$ cat src/rtl/jcs_pkg.sv
// Shared types and constants for the memory console.
// Mode numbering, fill FSM encoding and 7-segment words.
package jcs_pkg;

  typedef enum logic [2:0] {
    MEM  = 3'd1,
    REG  = 3'd2,
    RAM  = 3'd3,
    SCAN = 3'd4,
    FILL = 3'd5
  } mode_t;

  localparam mode_t FIRST = MEM;
  localparam mode_t LAST  = FILL;

  typedef enum logic [1:0] {
    IDLE = 2'd0,
    RUN  = 2'd1,
    DONE = 2'd2
  } fill_t;

  localparam logic [31:0] W_MEM  = " mem";
  localparam logic [31:0] W_REG  = " reg";
  localparam logic [31:0] W_RAM  = " ram";
  localparam logic [31:0] W_SCAN = "scan";
  localparam logic [31:0] W_PAUS = "paus";
  localparam logic [31:0] W_BSY  = " bsy";
  localparam logic [31:0] W_FILL = "fill";

endpackage

$ cat src/rtl/jcs_sp_ram.sv
// Single write port, read-first synchronous read port.
// Contents are deliberately not reset.
module jcs_sp_ram #(
  parameter int WIDTH = 8,
  parameter int AW    = 4
) (
  input  logic             i_clk,
  input  logic             i_we,
  input  logic [AW-1:0]    i_waddr,
  input  logic [WIDTH-1:0] i_wdata,
  input  logic [AW-1:0]    i_raddr,
  output logic [WIDTH-1:0] o_rdata
);

  logic [WIDTH-1:0] r_mem [2**AW];

  always_ff @(posedge i_clk) begin
    if (i_we) r_mem[i_waddr] <= i_wdata;
    o_rdata <= r_mem[i_raddr];
  end

endmodule

$ cat src/rtl/jcs_mem_console.sv
// Mode-stepped memory console: bit, register, RAM,
// auto-scan read-out and a busy-flagged fill engine.
module jcs_mem_console
  import jcs_pkg::*;
#(
  parameter int WIDTH      = 8,
  parameter int AW         = 4,
  parameter int SCAN_TICKS = 50000000
) (
  input  logic        CLK,
  input  logic        RESETN,
  input  logic [15:0] SW,
  input  logic        UP,
  input  logic        DOWN,
  input  logic        SET,
  input  logic        ENA,
  input  logic        ACT,
  output logic [15:0] LED,
  output logic [31:0] WORD,
  output logic        BUSY
);

  localparam int DEPTH = 2**AW;
  localparam int TW    = $clog2(SCAN_TICKS);

  logic [AW-1:0]    w_addr;
  logic [WIDTH-1:0] w_data;
  logic             w_unused;

  assign w_addr   = SW[8+AW-1:8];
  assign w_data   = SW[WIDTH-1:0];
  assign w_unused = ^SW;

  mode_t            r_mode, w_mode_nxt;
  fill_t            r_fst, w_fst_nxt;
  logic             r_mem_bit;
  logic [WIDTH-1:0] r_reg;
  logic [AW-1:0]    r_scan_addr;
  logic [TW-1:0]    r_tick;
  logic             r_run;
  logic [WIDTH-1:0] r_base;
  logic [AW-1:0]    r_i;

  logic             w_scan_entry;
  logic             w_fill_start;
  logic             w_we;
  logic [AW-1:0]    w_waddr;
  logic [WIDTH-1:0] w_wdata;
  logic [AW-1:0]    w_raddr;
  logic [WIDTH-1:0] w_rdata;

  assign BUSY = (r_fst == RUN);

  // UP has priority even when it is clamped at the first mode
  always_comb begin
    w_mode_nxt = r_mode;
    if (!BUSY) begin
      if (UP) begin
        if (r_mode != FIRST) w_mode_nxt = mode_t'(r_mode - 3'd1);
      end else if (DOWN && r_mode != LAST) begin
        w_mode_nxt = mode_t'(r_mode + 3'd1);
      end
    end
  end

  assign w_scan_entry = (w_mode_nxt == SCAN) && (r_mode != SCAN);
  assign w_fill_start = (r_fst == IDLE) && (r_mode == FILL) && ACT;

  always_comb begin
    w_fst_nxt = r_fst;
    unique case (r_fst)
      IDLE:    if (w_fill_start) w_fst_nxt = RUN;
      RUN:     if (r_i == AW'(DEPTH-1)) w_fst_nxt = DONE;
      DONE:    w_fst_nxt = IDLE;
      default: w_fst_nxt = IDLE;
    endcase
  end

  always_ff @(posedge CLK) begin
    if (!RESETN) begin
      r_mode      <= MEM;
      r_fst       <= IDLE;
      r_mem_bit   <= 1'b0;
      r_reg       <= '0;
      r_scan_addr <= '0;
      r_tick      <= '0;
      r_run       <= 1'b1;
      r_base      <= '0;
      r_i         <= '0;
    end else begin
      r_mode <= w_mode_nxt;
      r_fst  <= w_fst_nxt;
      if (SET && r_mode == MEM) r_mem_bit <= SW[0];
      if (SET && r_mode == REG) r_reg <= w_data;
      if (w_scan_entry) begin
        r_scan_addr <= '0;
        r_tick      <= '0;
        r_run       <= 1'b1;
      end else if (r_mode == SCAN) begin
        if (r_run) begin
          if (r_tick == TW'(SCAN_TICKS-1)) begin
            r_tick      <= '0;
            r_scan_addr <= r_scan_addr + 1'b1;
          end else begin
            r_tick <= r_tick + 1'b1;
          end
        end
        if (ACT) r_run <= !r_run;
      end
      if (w_fill_start) begin
        r_base <= w_data;
        r_i    <= '0;
      end else if (BUSY) begin
        r_i <= r_i + 1'b1;
      end
    end
  end

  // writes are gated by reset so an aborted fill stops cleanly
  assign w_we    = RESETN && (BUSY || (SET && r_mode == RAM));
  assign w_waddr = BUSY ? r_i : w_addr;
  assign w_wdata = BUSY ? r_base + WIDTH'(r_i) : w_data;
  assign w_raddr = (r_mode == SCAN) ? r_scan_addr : w_addr;

  jcs_sp_ram #(
    .WIDTH (WIDTH),
    .AW    (AW)
  ) u_ram (
    .i_clk   (CLK),
    .i_we    (w_we),
    .i_waddr (w_waddr),
    .i_wdata (w_wdata),
    .i_raddr (w_raddr),
    .o_rdata (w_rdata)
  );

  always_comb begin
    LED  = '0;
    WORD = W_MEM;
    unique case (r_mode)
      MEM: LED[0] = r_mem_bit;
      REG: begin
        WORD = W_REG;
        if (ENA) LED[WIDTH-1:0] = r_reg;
      end
      RAM: begin
        WORD = W_RAM;
        if (ENA) LED[WIDTH-1:0] = w_rdata;
      end
      SCAN: begin
        WORD            = r_run ? W_SCAN : W_PAUS;
        LED[8 +: AW]    = r_scan_addr;
        LED[WIDTH-1:0]  = w_rdata;
      end
      FILL: begin
        WORD = BUSY ? W_BSY : W_FILL;
        if (BUSY) LED[AW-1:0] = r_i;
      end
      default: ;
    endcase
  end

endmodule

$ cat config.mk
export PLATFORM = ihp-sg13g2
export DESIGN_NAME = jcs_mem_console
export DESIGN_NICKNAME = d
export VERILOG_FILES = /design/src/rtl/jcs_pkg.sv /design/src/rtl/jcs_sp_ram.sv /design/src/rtl/jcs_mem_console.sv
export SDC_FILE = /design/constraint.sdc
export NUM_CORES = 1
export LEC_CHECK = 0
export ABC_AREA = 1
export BUFFER_PORTS_ARGS = -buffer_cell sg13g2_buf_2
export CAP_MARGIN = 20
export CORE_ASPECT_RATIO = 1.1
export CORE_MARGIN = 24
export CORE_UTILIZATION = 55
export DETAILED_ROUTE_END_ITERATION = 8
export PLACE_DENSITY = 0.76
export SYNTH_ARGS = -nofsm -noshare
export SYNTH_HDL_FRONTEND = slang
export SYNTH_SLANG_ARGS = --single-unit
export TNS_END_PERCENT = 5
$ cat constraint.sdc
create_clock -name CLK -period 3.64 [get_ports CLK]
set_clock_uncertainty 0.2 [all_clocks]
set_input_delay 0.364 -clock CLK [delete_from_list [all_inputs] [get_ports CLK]]
set_output_delay 0.364 -clock CLK [all_outputs]
set_load 0.1 [all_outputs]
Word level (Yosys, flattened, before mapping)
Memories as Yosys holds them, arrays and structs flattened. A register that Yosys moved wholly into a read port is not among the register bits.
Index checks and enable logic that the tools add are counted.
Word-level totals
  bits in registers: 57
  latch bits: 0
  RAM bits: 128
  memory bits (read-only): 0
  memories kept: 1
Memory list
  u_ram.r_mem: words 16, bits a word 8, rd ports 1, clocked after Yosys merged registers in 1, write ports 1, RTL line jcs_sp_ram.sv:15  | logic [WIDTH-1:0] r_mem [2**AW];
Cells by class
  $add $sub $neg: 6
  $mul: 0
  divide/modulo/power cells: 0
  $lt $le $gt $ge: 0
  equality and inequality tests: 14
  shift-type cells: 0
  mux-type cells: 23
  bitwise gates (word level): 1
  reduce and logical (&&, ||, !) cells: 17
Operators by type and width (count)
  $pmux W31 S4: 1
  $mux W26: 2
  $mux W31: 1
  $add A26 B1 Y26 const B: 1
  $eq A26 B26 Y1 const B: 1
  $mux W8: 3
  $mux W4: 4
  $mux W3: 4
  $pmux W3 S4: 1
  $pmux W4 S3: 1
  $eq A3 B3 Y1 const B: 3
  $add A4 B1 Y4 const B: 2
  $add A8 B4 Y8: 1
  $logic_and A1 B1 Y1: 8
  $eq A3 B2 Y1 const B: 2
  $ne A3 B3 Y1 const B: 2
  $reduce_and A2 Y1: 3
  $pmux W1 S5: 1
  $eq A4 B4 Y1 const B: 1
  $mux W2: 2
  $pmux W2 S2: 1
  $reduce_or A2 Y1: 2
  $add A3 B1 Y3 const B: 1
  $eq A3 B1 Y1 const B: 1
  11 further kinds: 12

Depth between registers and ports, before layout
Gate-level depths: netlist of run 1.
  word-level depth: 8
  depth in mapped cells: 16
  mapped depth without buffers: 12

Modules after synthesis
A second synthesis of run 1 with hierarchy kept.
Unflattened totals
  cell total of the unflattened synthesis: 1256
  area, all modules: 18345.3 um^2
Modules (own cells, without submodules)
  jcs_sp_ram: times used 1, cells an instance 791, area each 12218.2 um^2, seq. area each 6662.5 um^2
  jcs_mem_console: times used 1, cells an instance 465, area each 6127.1 um^2, seq. area each 2792.4 um^2

Least setup slack after synthesis of run 1
No wires, ideal clock.
  path type: flip-flop to output port
  start point: reg r_mode[1]
  end point: out WORD[10]
  data arrival time: 3.947 ns
  required time: 3.076 ns
  setup slack: -0.871 ns
  stages on the path, launching flop included: 8
  path buffers: 1
  cells stage by stage: dfrbpq_1 > buf_8 > inv_1 > nor2_1 > nor2_1 > nor2_1 > nand2_1 > nand2_1
Between the ends
  longest elaborated chain between the ends: 2
  elaborated cells on any way between the ends: 5
  classes of those cells: eq/ne: 4; mux: 1
Ends and longest elaborated chain
  start, declared: RTL line jcs_mem_console.sv:34  | mode_t r_mode, w_mode_nxt;
  start signal, assigned: RTL line jcs_mem_console.sv:91  | r_mode <= w_mode_nxt;
  $eq A3 B3 Y1 or $eq A3 B2 Y1 (tied branches): RTL line jcs_mem_console.sv:140  | unique case (r_mode)
  $pmux W31 S4 *: RTL line jcs_mem_console.sv:140
  end, declared: RTL line jcs_mem_console.sv:19  | output logic [31:0] WORD,
Every way passes the cells marked *; elsewhere a longest branch is shown, timed or not.

Worst setup path after layout of run 1
  start point: reg r_mode[0]
  end point: reg u_ram.o_rdata[5] (read register of u_ram.r_mem)
Between the ends
  longest elaborated chain between the ends: 2
Ends and longest elaborated chain
  $eq A3 B3 Y1: RTL line jcs_mem_console.sv:123  | assign w_raddr = (r_mode == SCAN) ? r_scan_addr : w_addr;
  $mux W4: RTL line jcs_mem_console.sv:123
  end, declared: RTL line jcs_sp_ram.sv:12  | output logic [WIDTH-1:0] o_rdata
No other way between the ends.
A chain may end at the register's enable or synchronous reset.

==> impl_results.md, run 1 <==
- FF-to-FF End: u_ram.o_rdata[5]$_DFF_P_
- Starting DRT DRC Count: 503
- Max Freq: between 400 and 500 MHz
- Chip height: ~240 um
- Metal3 wire length: around 15000 um
- Row Count: 49
- Well Taps: 0
- I/O pin count: between 70 and 80
- N_diodes: 0
- RSZ-0062 raised after global routing: no
- DRC Markers: 0
- Vias per cell: 5.55
- Fin nets: approximately 1600
- CTS resizes: 0
- CP delay by family, top: buffers and inverters
- Compound-Gate Fraction of Synth Area: 0.136
- Xor and xnor fraction of the mapped netlist area: 0.00718
- Syn avg cell area: roughly 15 um^2
- Worst R2R Start: r_mode[0]$_SDFF_PN1_
- Netlist cell types: 35
- Area growth, synth to finish: 19.1%
- Top cell type's share of synthesized area: 0.520
- Synth top area cells: dfrbpq_1 (52%), a21oi_1 (7.9%), nor2_1 (6.3%), nand2_1 (5.5%), nand3_1 (4.9%)
- Vias in the first global route: 8650
- Final wirelength: ~34000 um
- GRT overflow: 0
- Starting Density: 0.567
- Critical path origin: r_mode[0]$_SDFF_PN1_
- ANT nets after route: 0
- Period utilization: 0.672
- Top Registers: u_ram.r_mem (128), r_tick (26)
- CP Class: flip-flop to flip-flop
- Final setup fails: 0
- Syn Inst Count: approximately 1200
- Setup bufs post-CTS: 0
- CTS max path bufs: 3
- CTS clk-pin slew, worst paths: 0.03 ns
- Placeable Area: 32100 um^2
- DIE AREA: 52800 um^2
- Share of cells above drive strength 1: 0.0929
- Worst Max-Slew Pin Slew: between 0.4 and 0.5 ns
- IR drop worst, VDD: around 0.0088 V
- Crit. End Element: flip-flop
- Maximum fanout along the worst path: 8
- Worst EP required: 3.69 ns
- Filler cells: roughly 1600
- Max-fanout violation count: 1
- Post-route cell area: around 22000 um^2
- DPL Wire Length: 25900 um
- R2r setup slk: about 1.2 ns
- Main combinational cell family by area after synthesis: simple AND/OR/NAND/NOR gates
- TritonCTS Buffers: 49
- Largest net degree at the start of global routing: 17
- CP endpoint: u_ram.o_rdata[5]$_DFF_P_
- Post-synthesis mux area share: 0.0140
- Commonest non-fill, non-tap cells in the layout: tiehi (200), dfrbpq_1 (193), a21oi_1 (159), nor2_1 (155)
- Relative max-transition margin: 0.838
- Slew Limit Fails: 0
- Setup TNS: 0 ns
- Post-layout min period: 2.44 ns
- H-tree Lvls: 5
- Crit path top cell by count: buf_1
- Post-Syn Area: between 15000 and 20000 um^2
- GRT Resource Usage Total: 0.0864
- Hold Crit Class: input pin to flip-flop
- DIE WIDTH: approximately 220 um
- FF+latch area: 9450 um^2
- Worst path depth: 14
- Crit path DAT: around 2.5 ns
- Synth Warn #: 1
- Status: finished with violations
- # clock sinks: roughly 190
- Seq/Total Area, Yosys: 0.520
- Skew-Pair Late Insertion Delay: 0.38 ns
- Biggest register: u_ram.r_mem
- Hold_buf cts: 10
- Worst setup SP type: flip-flop
- Leading area contributor after synthesis: dfrbpq_1
- Max incr delay on CP: 0.26 ns
- Port-buffer cells: between 50 and 60
- CP Buf/Inv Count: 5
- Failing checks: fanout limit
- RD Place Congestion: between 0.5 and 0.6
- Global-route wire length before repair: 54500 um
- Routed WL per cell: roughly 22 um
- Largest register FFs: between 100 and 150
- Multi-input combinational cell area: around 7000 um^2
- Crit path cell chain: nor2_2 -> nand2_2 -> inv_1 -> nand2_1 -> nand2_1 -> buf_1 -> buf_1 -> buf_1 -> buf_1 -> a21oi_1 -> o21ai_1 -> nand3_1 -> nand3_1 -> nand2_1
- Via count: 8606
- Pre-antenna DRT Iters: 4
- Most common cell after layout, fill and taps aside: tiehi
- TritonCTS clock tree: built
- Post-synthesis simple-gate area fraction: 0.233
- Placement Cell Area: about 20000 um^2
- WL Metal4: 1140 um
- Initial antenna violation count: 0
- Lkg Pwr: between 700 and 800 nW
- CTS root buf: buf_8
- Max-cap violations: 0
- Crit path max-delay cell type: dfrbpq_1
- Pwr Density: roughly 340 nW/um^2
- R2r worst-path depth: 14
- FF+latch count, synth: a little under 200
- Routed Metal2 length: about 18000 um
- Hold Violations, Final: 0
layer usage:
metal / part of all wire / global-route usage / vias to the layer above
Metal5: 0 / 0 / -
Metal4: 0.033 / 0.00196 / 0
Metal3: 0.44 / 0.135 / 190
Metal2: 0.53 / 0.217 / 3841
Metal1: - / - / 4575
cell usage after synthesis:
cell / n
xnor2_1: 6
inv_4: 2
mux2_1: 14
dfrbpq_1: 193
buf_8: 7
and2_1: 6
buf_4: 6
a21o_1: 1
nor2b_2: 1
nor4_1: 4
nor2_1: 157
nor2_2: 12
buf_2: 19
nand3_1: 99
nor2b_1: 8
and3_1: 5
buf_1: 49
nor4_2: 1
nand2_2: 9
tielo: 1
xor2_1: 3
inv_1: 136
a22oi_1: 6
nor3_2: 3
tiehi: 1
inv_2: 10
nand2_1: 138
or2_1: 1
a21oi_2: 3
a221oi_1: 1
a21oi_1: 159
o21ai_1: 99
nand4_1: 7
nor3_1: 37
nand2b_1: 26
cells by family (layout without fill, tap and decap cells):
logic type / count (synthesis) / in the layout
compound gates: 269 / 269
xor+xnor: 9 / 9
buf+inv: 229 / 342
flops: 193 / 193
mux: 14 / 14
other cells: 2 / 209
simple gates: 514 / 514
report_power, final:
group          total (mW)  internal [mW]  switching (mW)
Combinational        1.46          0.458            1.00
Sequential           3.96           3.76           0.199
Clock                1.95           1.30           0.644
worst min-delay path: stages:
cell and delay (ns):
buf_2 0.08, o21ai_1 0.10, a21oi_1 0.03
through the flow:
stage	power [mW]	hold WS, ns	util	std cells	worst slack, ns
final	7.37	0.0401	0.675	1550	1.20
after global routing	7.69	0.00165	0.675	1550	0.943
after CTS	7.39	0.00613	0.675	1549	1.24
after detailed placement	5.42	0.0813	0.622	1489	1.23
after global placement	5.37	0.0770	0.622	1489	1.29
after floorplan	5.09	0.0660	-	1437	0.0597
how the worst min path moves through the flow:
| stage | from | end | slack, ns | cells past startpoint |
|---|---|---|---|---|
| 2_1_floorplan | r_mem_bit$_SDFFE_PN0P_ | r_mem_bit$_SDFFE_PN0P_ | 0.07 | 2 |
| 3_3_place_gp | r_mem_bit$_SDFFE_PN0P_ | r_mem_bit$_SDFFE_PN0P_ | 0.08 | 2 |
| 3_5_place_dp | r_mem_bit$_SDFFE_PN0P_ | r_mem_bit$_SDFFE_PN0P_ | 0.08 | 2 |
| 4_1_cts | SW[3] | r_reg[3]$_SDFFE_PN0P_ | 0.006 | 3 |
| 5_1_grt | SW[3] | r_base[3]$_SDFFE_PN0P_ | 0.002 | 3 |
| 6_report | SW[3] | r_base[3]$_SDFFE_PN0P_ | 0.04 | 3 |
cell type report:
cell class	instances	area share
Sequential cell	193	0.436
Multi-Input combinational cell	806	0.328
Tie cell	209	0.0700
Clock buffer	49	0.0694
Timing Repair Buffer	144	0.0571
Inverter	148	0.0385
Clock inverter	1	0.000251
(Power assumes the default switching activity.)
==> run 2, diff against run 1 <==
clock period = 2.5 ns   (was 3.64 ns; I/O delays follow)
==> run 2 against run 1 <==
Net effect: the run still ends with fanout limit unresolved; routed wire length up 2.2%; sequential cell count unchanged; combinational power up 48%; total power up 46%; global-route usage up 0.19 points; first-iteration DRC count down 15%; die area unchanged; clock-buffer cell count unchanged; largest power group unchanged.
==> impl_results.md, run 2 (synthesis gave the netlist of run 1 again) <==
- Final wirelength: 34800 um (+2.2%)
- Starting Density: 0.567 (unchanged)
- Routed WL per cell: 22.3 um (+1.6%)
- Max-cap violations: 0 (unchanged)
- Hold Crit Class: input pin to flip-flop
- CP Class: flip-flop to flip-flop
- Placed cells: 1497 (+0.54%)
- Pwr Density: 494 nW/um^2 (+45%)
- CTS resizes: 0 (unchanged)
- Metal3 Use GR: 0.136 (+0.00137)
- TritonCTS Buffers: 49 (unchanged)
- Via count: 8805 (+2.3%)
- CTS max path bufs: 3 (unchanged)
- Share of cells above drive strength 1: 0.102 (+0.00909)
- Vias per cell: 5.65 (+1.7%)
- Period utilization: 0.845 (+0.173)
- DIE AREA: 52800 um^2 (unchanged)
- GRT overflow: 0 (unchanged)
- Combinational group share of total power: 0.201 (+0.003)
- Status: finished with violations
- Placeable Area: 32100 um^2 (unchanged)
- Maximum fanout along the worst path: 8 (unchanged)
- Hold Violations, Final: 0 (unchanged)
- GRT Resource Usage Total: 0.0883 (+0.00186)
- Post-route setup slack: 0.388 ns (-0.808 ns)
- TritonCTS clock tree: built
- Max-fanout violation count: 1 (unchanged)
- Well Taps: 0 (unchanged)
- RSZ-0062 raised after global routing: no
- Final Non-Filler Cells: 1559 (+0.58%)
- Filler cells: 1582 (+0.83%)
- RD Place Congestion: 0.536 (-0.15%)
- DPL Wire Length: 26200 um (+1.0%)
- P_int: 8.05 mW (+46%)
- Commonest non-fill, non-tap cells in the layout: tiehi (200), dfrbpq_1 (193), a21oi_1 (157), nor2_1 (151)
- Metal2 usage: 0.223 (+0.00595)
- Biggest register: u_ram.r_mem
- DIE WIDTH: 221 um (unchanged)
- Setup bufs post-CTS: 0 (unchanged)
- Worst EP required: 2.54 ns (-1.15 ns)
- GR peak layer: Metal2
- Initial antenna violation count: 0 (unchanged)
- Failing checks: fanout limit
- Multi-input combinational cell area: 7150 um^2 (+0.46%)
- Place WS: 0.399 ns (-0.835 ns)
- Pre-antenna DRT Iters: 4 (unchanged)
- Crit path DAT: 2.15 ns (-0.34 ns)
- Top Registers: u_ram.r_mem (128), r_tick (26)
- CTS root buf: buf_8
- Skew-Pair Late Insertion Delay: 0.37 ns (about the same)
- Overall power: 10.8 mW (+46%)
- ANT nets after route: 0 (unchanged)
- Area growth, synth to finish: 19.9%
- Routed Metal2 length: 18500 um (+2.9%)
- Largest register FFs: 128 (unchanged)
- Power share of the clock group: 0.264 (about the same)
- I/O pin count: 72 (unchanged)
- Metal4 Usage GRT: 0.00261 (+0.000653)
- Post-layout min period: 2.11 ns (-0.332 ns)
- Worst setup SP type: flip-flop
- Chip height: 239 um (unchanged)
- Crit. End Element: flip-flop
- Global-route wire length before repair: 55900 um (+2.6%)
- H-tree Lvls: 5 (unchanged)
- Largest net degree at the start of global routing: 17 (unchanged)
- Slew Limit Fails: 0 (unchanged)
- Sequential share of power: 0.536 (about the same)
- Most common cell after layout, fill and taps aside: tiehi
- # clock sinks: 193 (unchanged)
- Core Util, Final: 0.679 (+0.00430)
- Fin nets: 1583 (+0.57%)
- N_diodes: 0 (unchanged)
- Worst Max-Slew Pin Slew: 0.452 ns (+0.0464 ns)
- Lkg Pwr: 762 nW (-1.4%)
- Port-buffer cells: 51 (unchanged)
- IR drop worst, VDD: 0.0106 V (+21%)
- Metal3 wire length: 15000 um (+0.23%)
- Sw Ratio: 0.253 (+0.00187)
- WL Metal4: 1340 um (+18%)
- Vias in the first global route: 8785 (+1.6%)
- CTS clk-pin slew, worst paths: 0.03 ns (about the same)
- Max Freq: 473 MHz (+16%)
- Starting DRT DRC Count: 429 (-15%)
- FF+latch area: 9450 um^2 (unchanged)
- DRC Markers: 0 (unchanged)
- Row Count: 49 (unchanged)
- Switch Pwr: 2.72 mW (+47%)
- Relative max-transition margin: 0.820 (-0.0185)
- Final setup fails: 0 (unchanged)
run 2: cell count changes in the layout (fill, tap and decap cells not counted), moves of 2 or more:
cell / change
a21oi_1: -2
a21oi_2: +2
buf_1: +3
buf_2: +4
inv_1: -2
nand2_1: -2
nand2_2: +2
nor2_1: -4
nor2_2: +4
run 2: final cells by class:
class	count	share of cell area
inverter	148	0.0386
sequential	193	0.434
clock inverter	1	0.000250
clock buffer	49	0.0690
multi-input combinational	806	0.328
timing repair buffer	153	0.0612
tie	209	0.0696
run 2: stage by stage:
stage | hold WS (ns) | area, um^2 | setup TNS (ns)
after CTS | 0.00273 | 21800 | 0
final | 0.0324 | 21800 | 0
after detailed placement | 0.0843 | 20100 | 0
after floorplan | 0.0660 | 19700 | -0.451
after global placement | 0.0802 | 20100 | 0
after global routing | 0.0233 | 21800 | 0
run 2: worst max-delay path, cell delays in order, from the launching register on:
cell and delay (ns):
dfrbpq_1 0.17, nor2b_1 0.10, inv_4 0.05, buf_1 0.19, nor2b_1 0.10, a21oi_1 0.19, inv_1 0.08, nor2_1 0.18
inv_2 0.09, nor2_1 0.26, buf_1 0.23, nor2_1 0.06, a21oi_1 0.07
run 2: metal layers:
metal | vias up | part of all wire
Metal5 | - | 0
Metal4 | 0 | 0.039
Metal3 | 236 | 0.43
Metal2 | 3967 | 0.53
Metal1 | 4602 | -
run 2: power by group through the flow:
| stage | sequential [mW] | combinational (mW) | clock (mW) |
|---|---|---|---|
| floorplan | 5.69 | 1.73 | 0 |
| global placement | 5.78 | 2.06 | 0 |
| detailed placement | 5.81 | 2.12 | 0 |
| CTS | 5.77 | 2.16 | 2.87 |
| global route | 5.83 | 2.40 | 3.00 |
| finish | 5.77 | 2.16 | 2.84 |
run 2: path summary, 6_finish.rpt:
kind	startpoint	end	slack, ns	cells past startpoint
max	r_fst[0]$_SDFFE_PN0P_	u_ram.r_mem[4][4]$_DFFE_PP_	0.39	12
min	UP	r_mode[2]$_SDFF_PN0_	0.03	5
max reg2reg	r_fst[0]$_SDFFE_PN0P_	u_ram.r_mem[4][4]$_DFFE_PP_	0.39	12
min reg2reg	r_reg[6]$_SDFFE_PN0P_	r_reg[6]$_SDFFE_PN0P_	0.09	2
run 2: timing repair:
| item | 4_1_cts | 5_1_grt |
|---|---|---|
| hold endpoints to repair | 22 | 0 |
| hold buffers | 12 | 0 |
| setup endpoints to repair | 0 | 0 |
==> run 3, diff against run 2 <==
ABC_AREA = 0   (was 1)
clock period = 2 ns   (was 2.5 ns; I/O delays follow)
==> run 3 against run 2 <==
Net effect: the run still ends with fanout limit unresolved; clock power rose by 26%; routed wire length up 4.3%; synthesized area rose by 3.1%; cell area is 4.1% higher; combinational power shrank 40%; via count fell by 9.0%; core utilization is 0.44 points higher.
==> impl_results.md, run 3 <==
- P_int: 8.75 mW (+8.7%)
- GRT overflow: 0 (unchanged)
- Count leader, synth: dfrbpq_1
- Critical path origin: r_fst[1]$_SDFFE_PN0P_
- RD Place Congestion: 0.578 (+7.9%)
- Crit path max-delay cell type: dfrbpq_1
- Top cells by count, synth: dfrbpq_1 (193), mux2_1 (104), nand2_1 (93)
- ANT nets after route: 0 (unchanged)
- Worst EP required: 1.60 ns (-0.94 ns)
- Post-route setup slack: 0.118 ns (-0.270 ns)
- Post-layout min period: 1.88 ns
- Sw Ratio: 0.196 (-0.0569)
- Share of cells above drive strength 1: 0.120 (+0.0182)
- Vias per cell: 5.94 (+5.2%)
- RSZ-0062 raised after global routing: no
- Worst R2R Start: r_fst[1]$_SDFFE_PN0P_
- Period utilization: 0.941
- Final setup fails: 0 (unchanged)
- DIE WIDTH: 224 um (+1.2%)
- Commonest non-fill, non-tap cells in the layout: tiehi (200), dfrbpq_1 (190), mux2_1 (104), buf_1 (89), nand2_1 (87)
- Lkg Pwr: 818 nW (+7.4%)
- Max incr delay on CP: 0.19 ns (-0.07 ns)
- Largest net degree at the start of global routing: 17 (unchanged)
- TritonCTS Buffers: 49 (unchanged)
- DIE AREA: 54200 um^2 (+2.5%)
- TritonCTS clock tree: built
- Place WS: 0.174 ns (-0.226 ns)
- Starting DRT DRC Count: 547 (+28%)
- FF+latch count, synth: 193 (unchanged)
- Hold Violations, Final: 0 (unchanged)
- Slew Limit Fails: 0 (unchanged)
- GRT Resource Usage Total: 0.0889 (+0.000668)
- Global-route wire length before repair: 56000 um (about the same)
- Largest register FFs: 128 (unchanged)
- Pre-antenna DRT Iters: 5 (+1)
- Hold path depth: 5 (unchanged)
- I/O pin count: 72 (unchanged)
- Area growth, synth to finish: 21.0%
- Top cell type's share of synthesized area: 0.504 (-0.0158)
- Multi-input combinational cell area: 8010 um^2 (+12%)
- Sequential share of power: 0.552 (+0.016)
- Routed Metal2 length: 19100 um (+3.2%)
- Failing checks: fanout limit
- Metal3 wire length: 15600 um (+4.5%)
- Initial antenna violation count: 0 (unchanged)
- Worst path depth: 8 (-4)
- Most common cell after layout, fill and taps aside: tiehi
- IR drop worst, VDD: 0.0119 V (+12%)
- Port-buffer cells: 51 (unchanged)
- Main flop type after synthesis: dfrbpq_1
- Placeable Area: 33200 um^2 (+3.5%)
- Hold Crit Class: input pin to flip-flop
- DPL Wire Length: 26800 um (+2.2%)
- Power share of the clock group: 0.329 (+0.065)
- FF+latch area: 9460 um^2 (about the same)
- Setup TNS: 0 ns (unchanged)
- Netlist cell types: 37 (+5.7%)
- Status: finished with violations
- Pwr Density: 479 nW/um^2 (-3.0%)
- Syn Inst Count: 1016 (-17%)
- CTS clk-pin slew, worst paths: 0.03 ns (about the same)
- Crit. End Element: output port
- Vias in the first global route: 8050 (-8.4%)
- Routed WL per cell: 26.9 um (+21%)
- CP Buf/Inv Count: 4 (-1)
- Final wirelength: 36300 um (+4.3%)
- Post-Syn Area: 18800 um^2 (+3.1%)
- Synth top area cells: dfrbpq_1 (50%), mux2_1 (10%), mux4_1 (5.1%), o21ai_1 (4.1%), nand2_1 (3.6%)
- Synth Warn #: 1 (unchanged)
- Crit path DAT: 1.48 ns (-0.67 ns)
- Syn avg cell area: 18.5 um^2 (+25%)
- H-tree Lvls: 5 (unchanged)
- CTS root buf: buf_8
- Filler cells: 1461 (-7.6%)
- Worst hold start: SET
- Skew-Pair Late Insertion Delay: 0.38 ns (about the same)
- Seq/Total Area, Yosys: 0.504 (-0.0158)
- Worst setup SP type: flip-flop
- R2r worst-path depth: 10 (-2)
- Starting Density: 0.565 (-0.00171)
- Top Registers: u_ram.r_mem (128), r_tick (26)
- CP delay by family, top: buffers and inverters
- Via count: 8011 (-9.0%)
- Crit path cell chain: nand2b_1 -> inv_2 -> buf_1 -> nor2_2 -> inv_2 -> o21ai_1 -> nand2b_1 -> buf_8
- CTS max path bufs: 3 (unchanged)
- Worst Max-Slew Pin Slew: 0.471 ns (+0.0183 ns)
- Combinational group share of total power: 0.119 (-0.082)
- Maximum fanout along the worst path: 8 (unchanged)
- Relative max-transition margin: 0.812 (-0.00732)
- Fin nets: 1371 (-13%)
- # clock sinks: 193 (unchanged)
- CP Class: flip-flop to output port
- N_diodes: 0 (unchanged)
- Row Count: 50 (+2.0%)
- Leading area contributor after synthesis: dfrbpq_1
- Switch Pwr: 2.13 mW (-22%)
- DRC Markers: 0 (unchanged)
- Chip height: 242 um (+1.2%)
- Max Freq: approximately 530 MHz
- Max-fanout violation count: 1 (unchanged)
- WL Metal4: 1540 um (+15%)
- Biggest register: u_ram.r_mem
- Well Taps: 0 (unchanged)
- Max-cap violations: 0 (unchanged)
[run 3: per-stage QoR]
stage,instance area (um^2),util,total power [mW],hold slack (ns),cells
floorplan,20300,-,6.99,0.0622,1223
global placement,20900,0.628,7.24,0.0722,1279
detailed placement,20900,0.628,7.27,0.0807,1279
CTS,22600,0.681,10.9,0.0447,1343
global route,22700,0.684,11.2,0.0707,1348
finish,22700,0.684,10.9,0.0718,1348
[run 3: power by group through the flow]
stage               clock network [mW]  registers [mW]  logic (mW)
floorplan                            0            5.99        1.01
global placement                     0            6.04        1.20
detailed placement                   0            6.05        1.22
CTS                               3.60            6.01        1.25
global route                      3.77            6.04        1.39
finish                            3.58            6.01        1.29
[run 3: logic make-up (layout without fill, tap and decap cells)]
group	count (synthesis)	in the layout	share of synthesized area
and+or+nand+nor	354	354	0.161
DFF	193	193	0.504
AOI/OAI and AO/OA	151	151	0.0781
buffers and inverters	144	269	0.0714
muxes	129	129	0.151
xor gates and xnor gates	43	43	0.0333
other	2	209	0.000774
[run 3: timing repair]
action | CTS | global route
pin swaps | 2 | 6
hold buffers | 13 | 0
setup endpoints to repair | 19 | 20
setup buffers | 0 | 5
endpoints found under the hold margin | 22 | 0
gates resized for setup | 11 | 11
[run 3: metal layers]
| metal | GRT usage | share of wire | vias up |
|---|---|---|---|
| Metal1 | - | - | 4097 |
| Metal4 | 0.00195 | 0.043 | 9 |
| Metal3 | 0.135 | 0.43 | 230 |
| Metal5 | 0 | 0.00050 | - |
| Metal2 | 0.229 | 0.53 | 3675 |
[run 3: worst paths after layout]
kind	end	slack, ns
worst max-delay path	WORD[10]	0.12
worst min register to register	u_ram.r_mem[4][7]$_DFFE_PP_	0.09
worst min-delay path	r_mem_bit$_SDFFE_PN0P_	0.07
worst max register to register	u_ram.r_mem[2][6]$_DFFE_PP_	0.15
[run 3: cell type report]
cell class | count | area share
sequential | 193 | 0.417
inverter | 36 | 0.00943
clock inverter | 1 | 0.000240
multi-input combinational | 677 | 0.353
clock buffer | 50 | 0.0666
timing repair buffer | 182 | 0.0877
tie | 209 | 0.0668
[run 3: worst reg2reg max path, stage by stage, from the launching register on]
cell and delay (ns):
dfrbpq_1 0.20, nand2b_1 0.11, buf_2 0.15, buf_1 0.14
buf_1 0.17, nand2_1 0.08, o21ai_1 0.07, buf_1 0.23
buf_2 0.20, nor3_1 0.07, a21oi_1 0.10
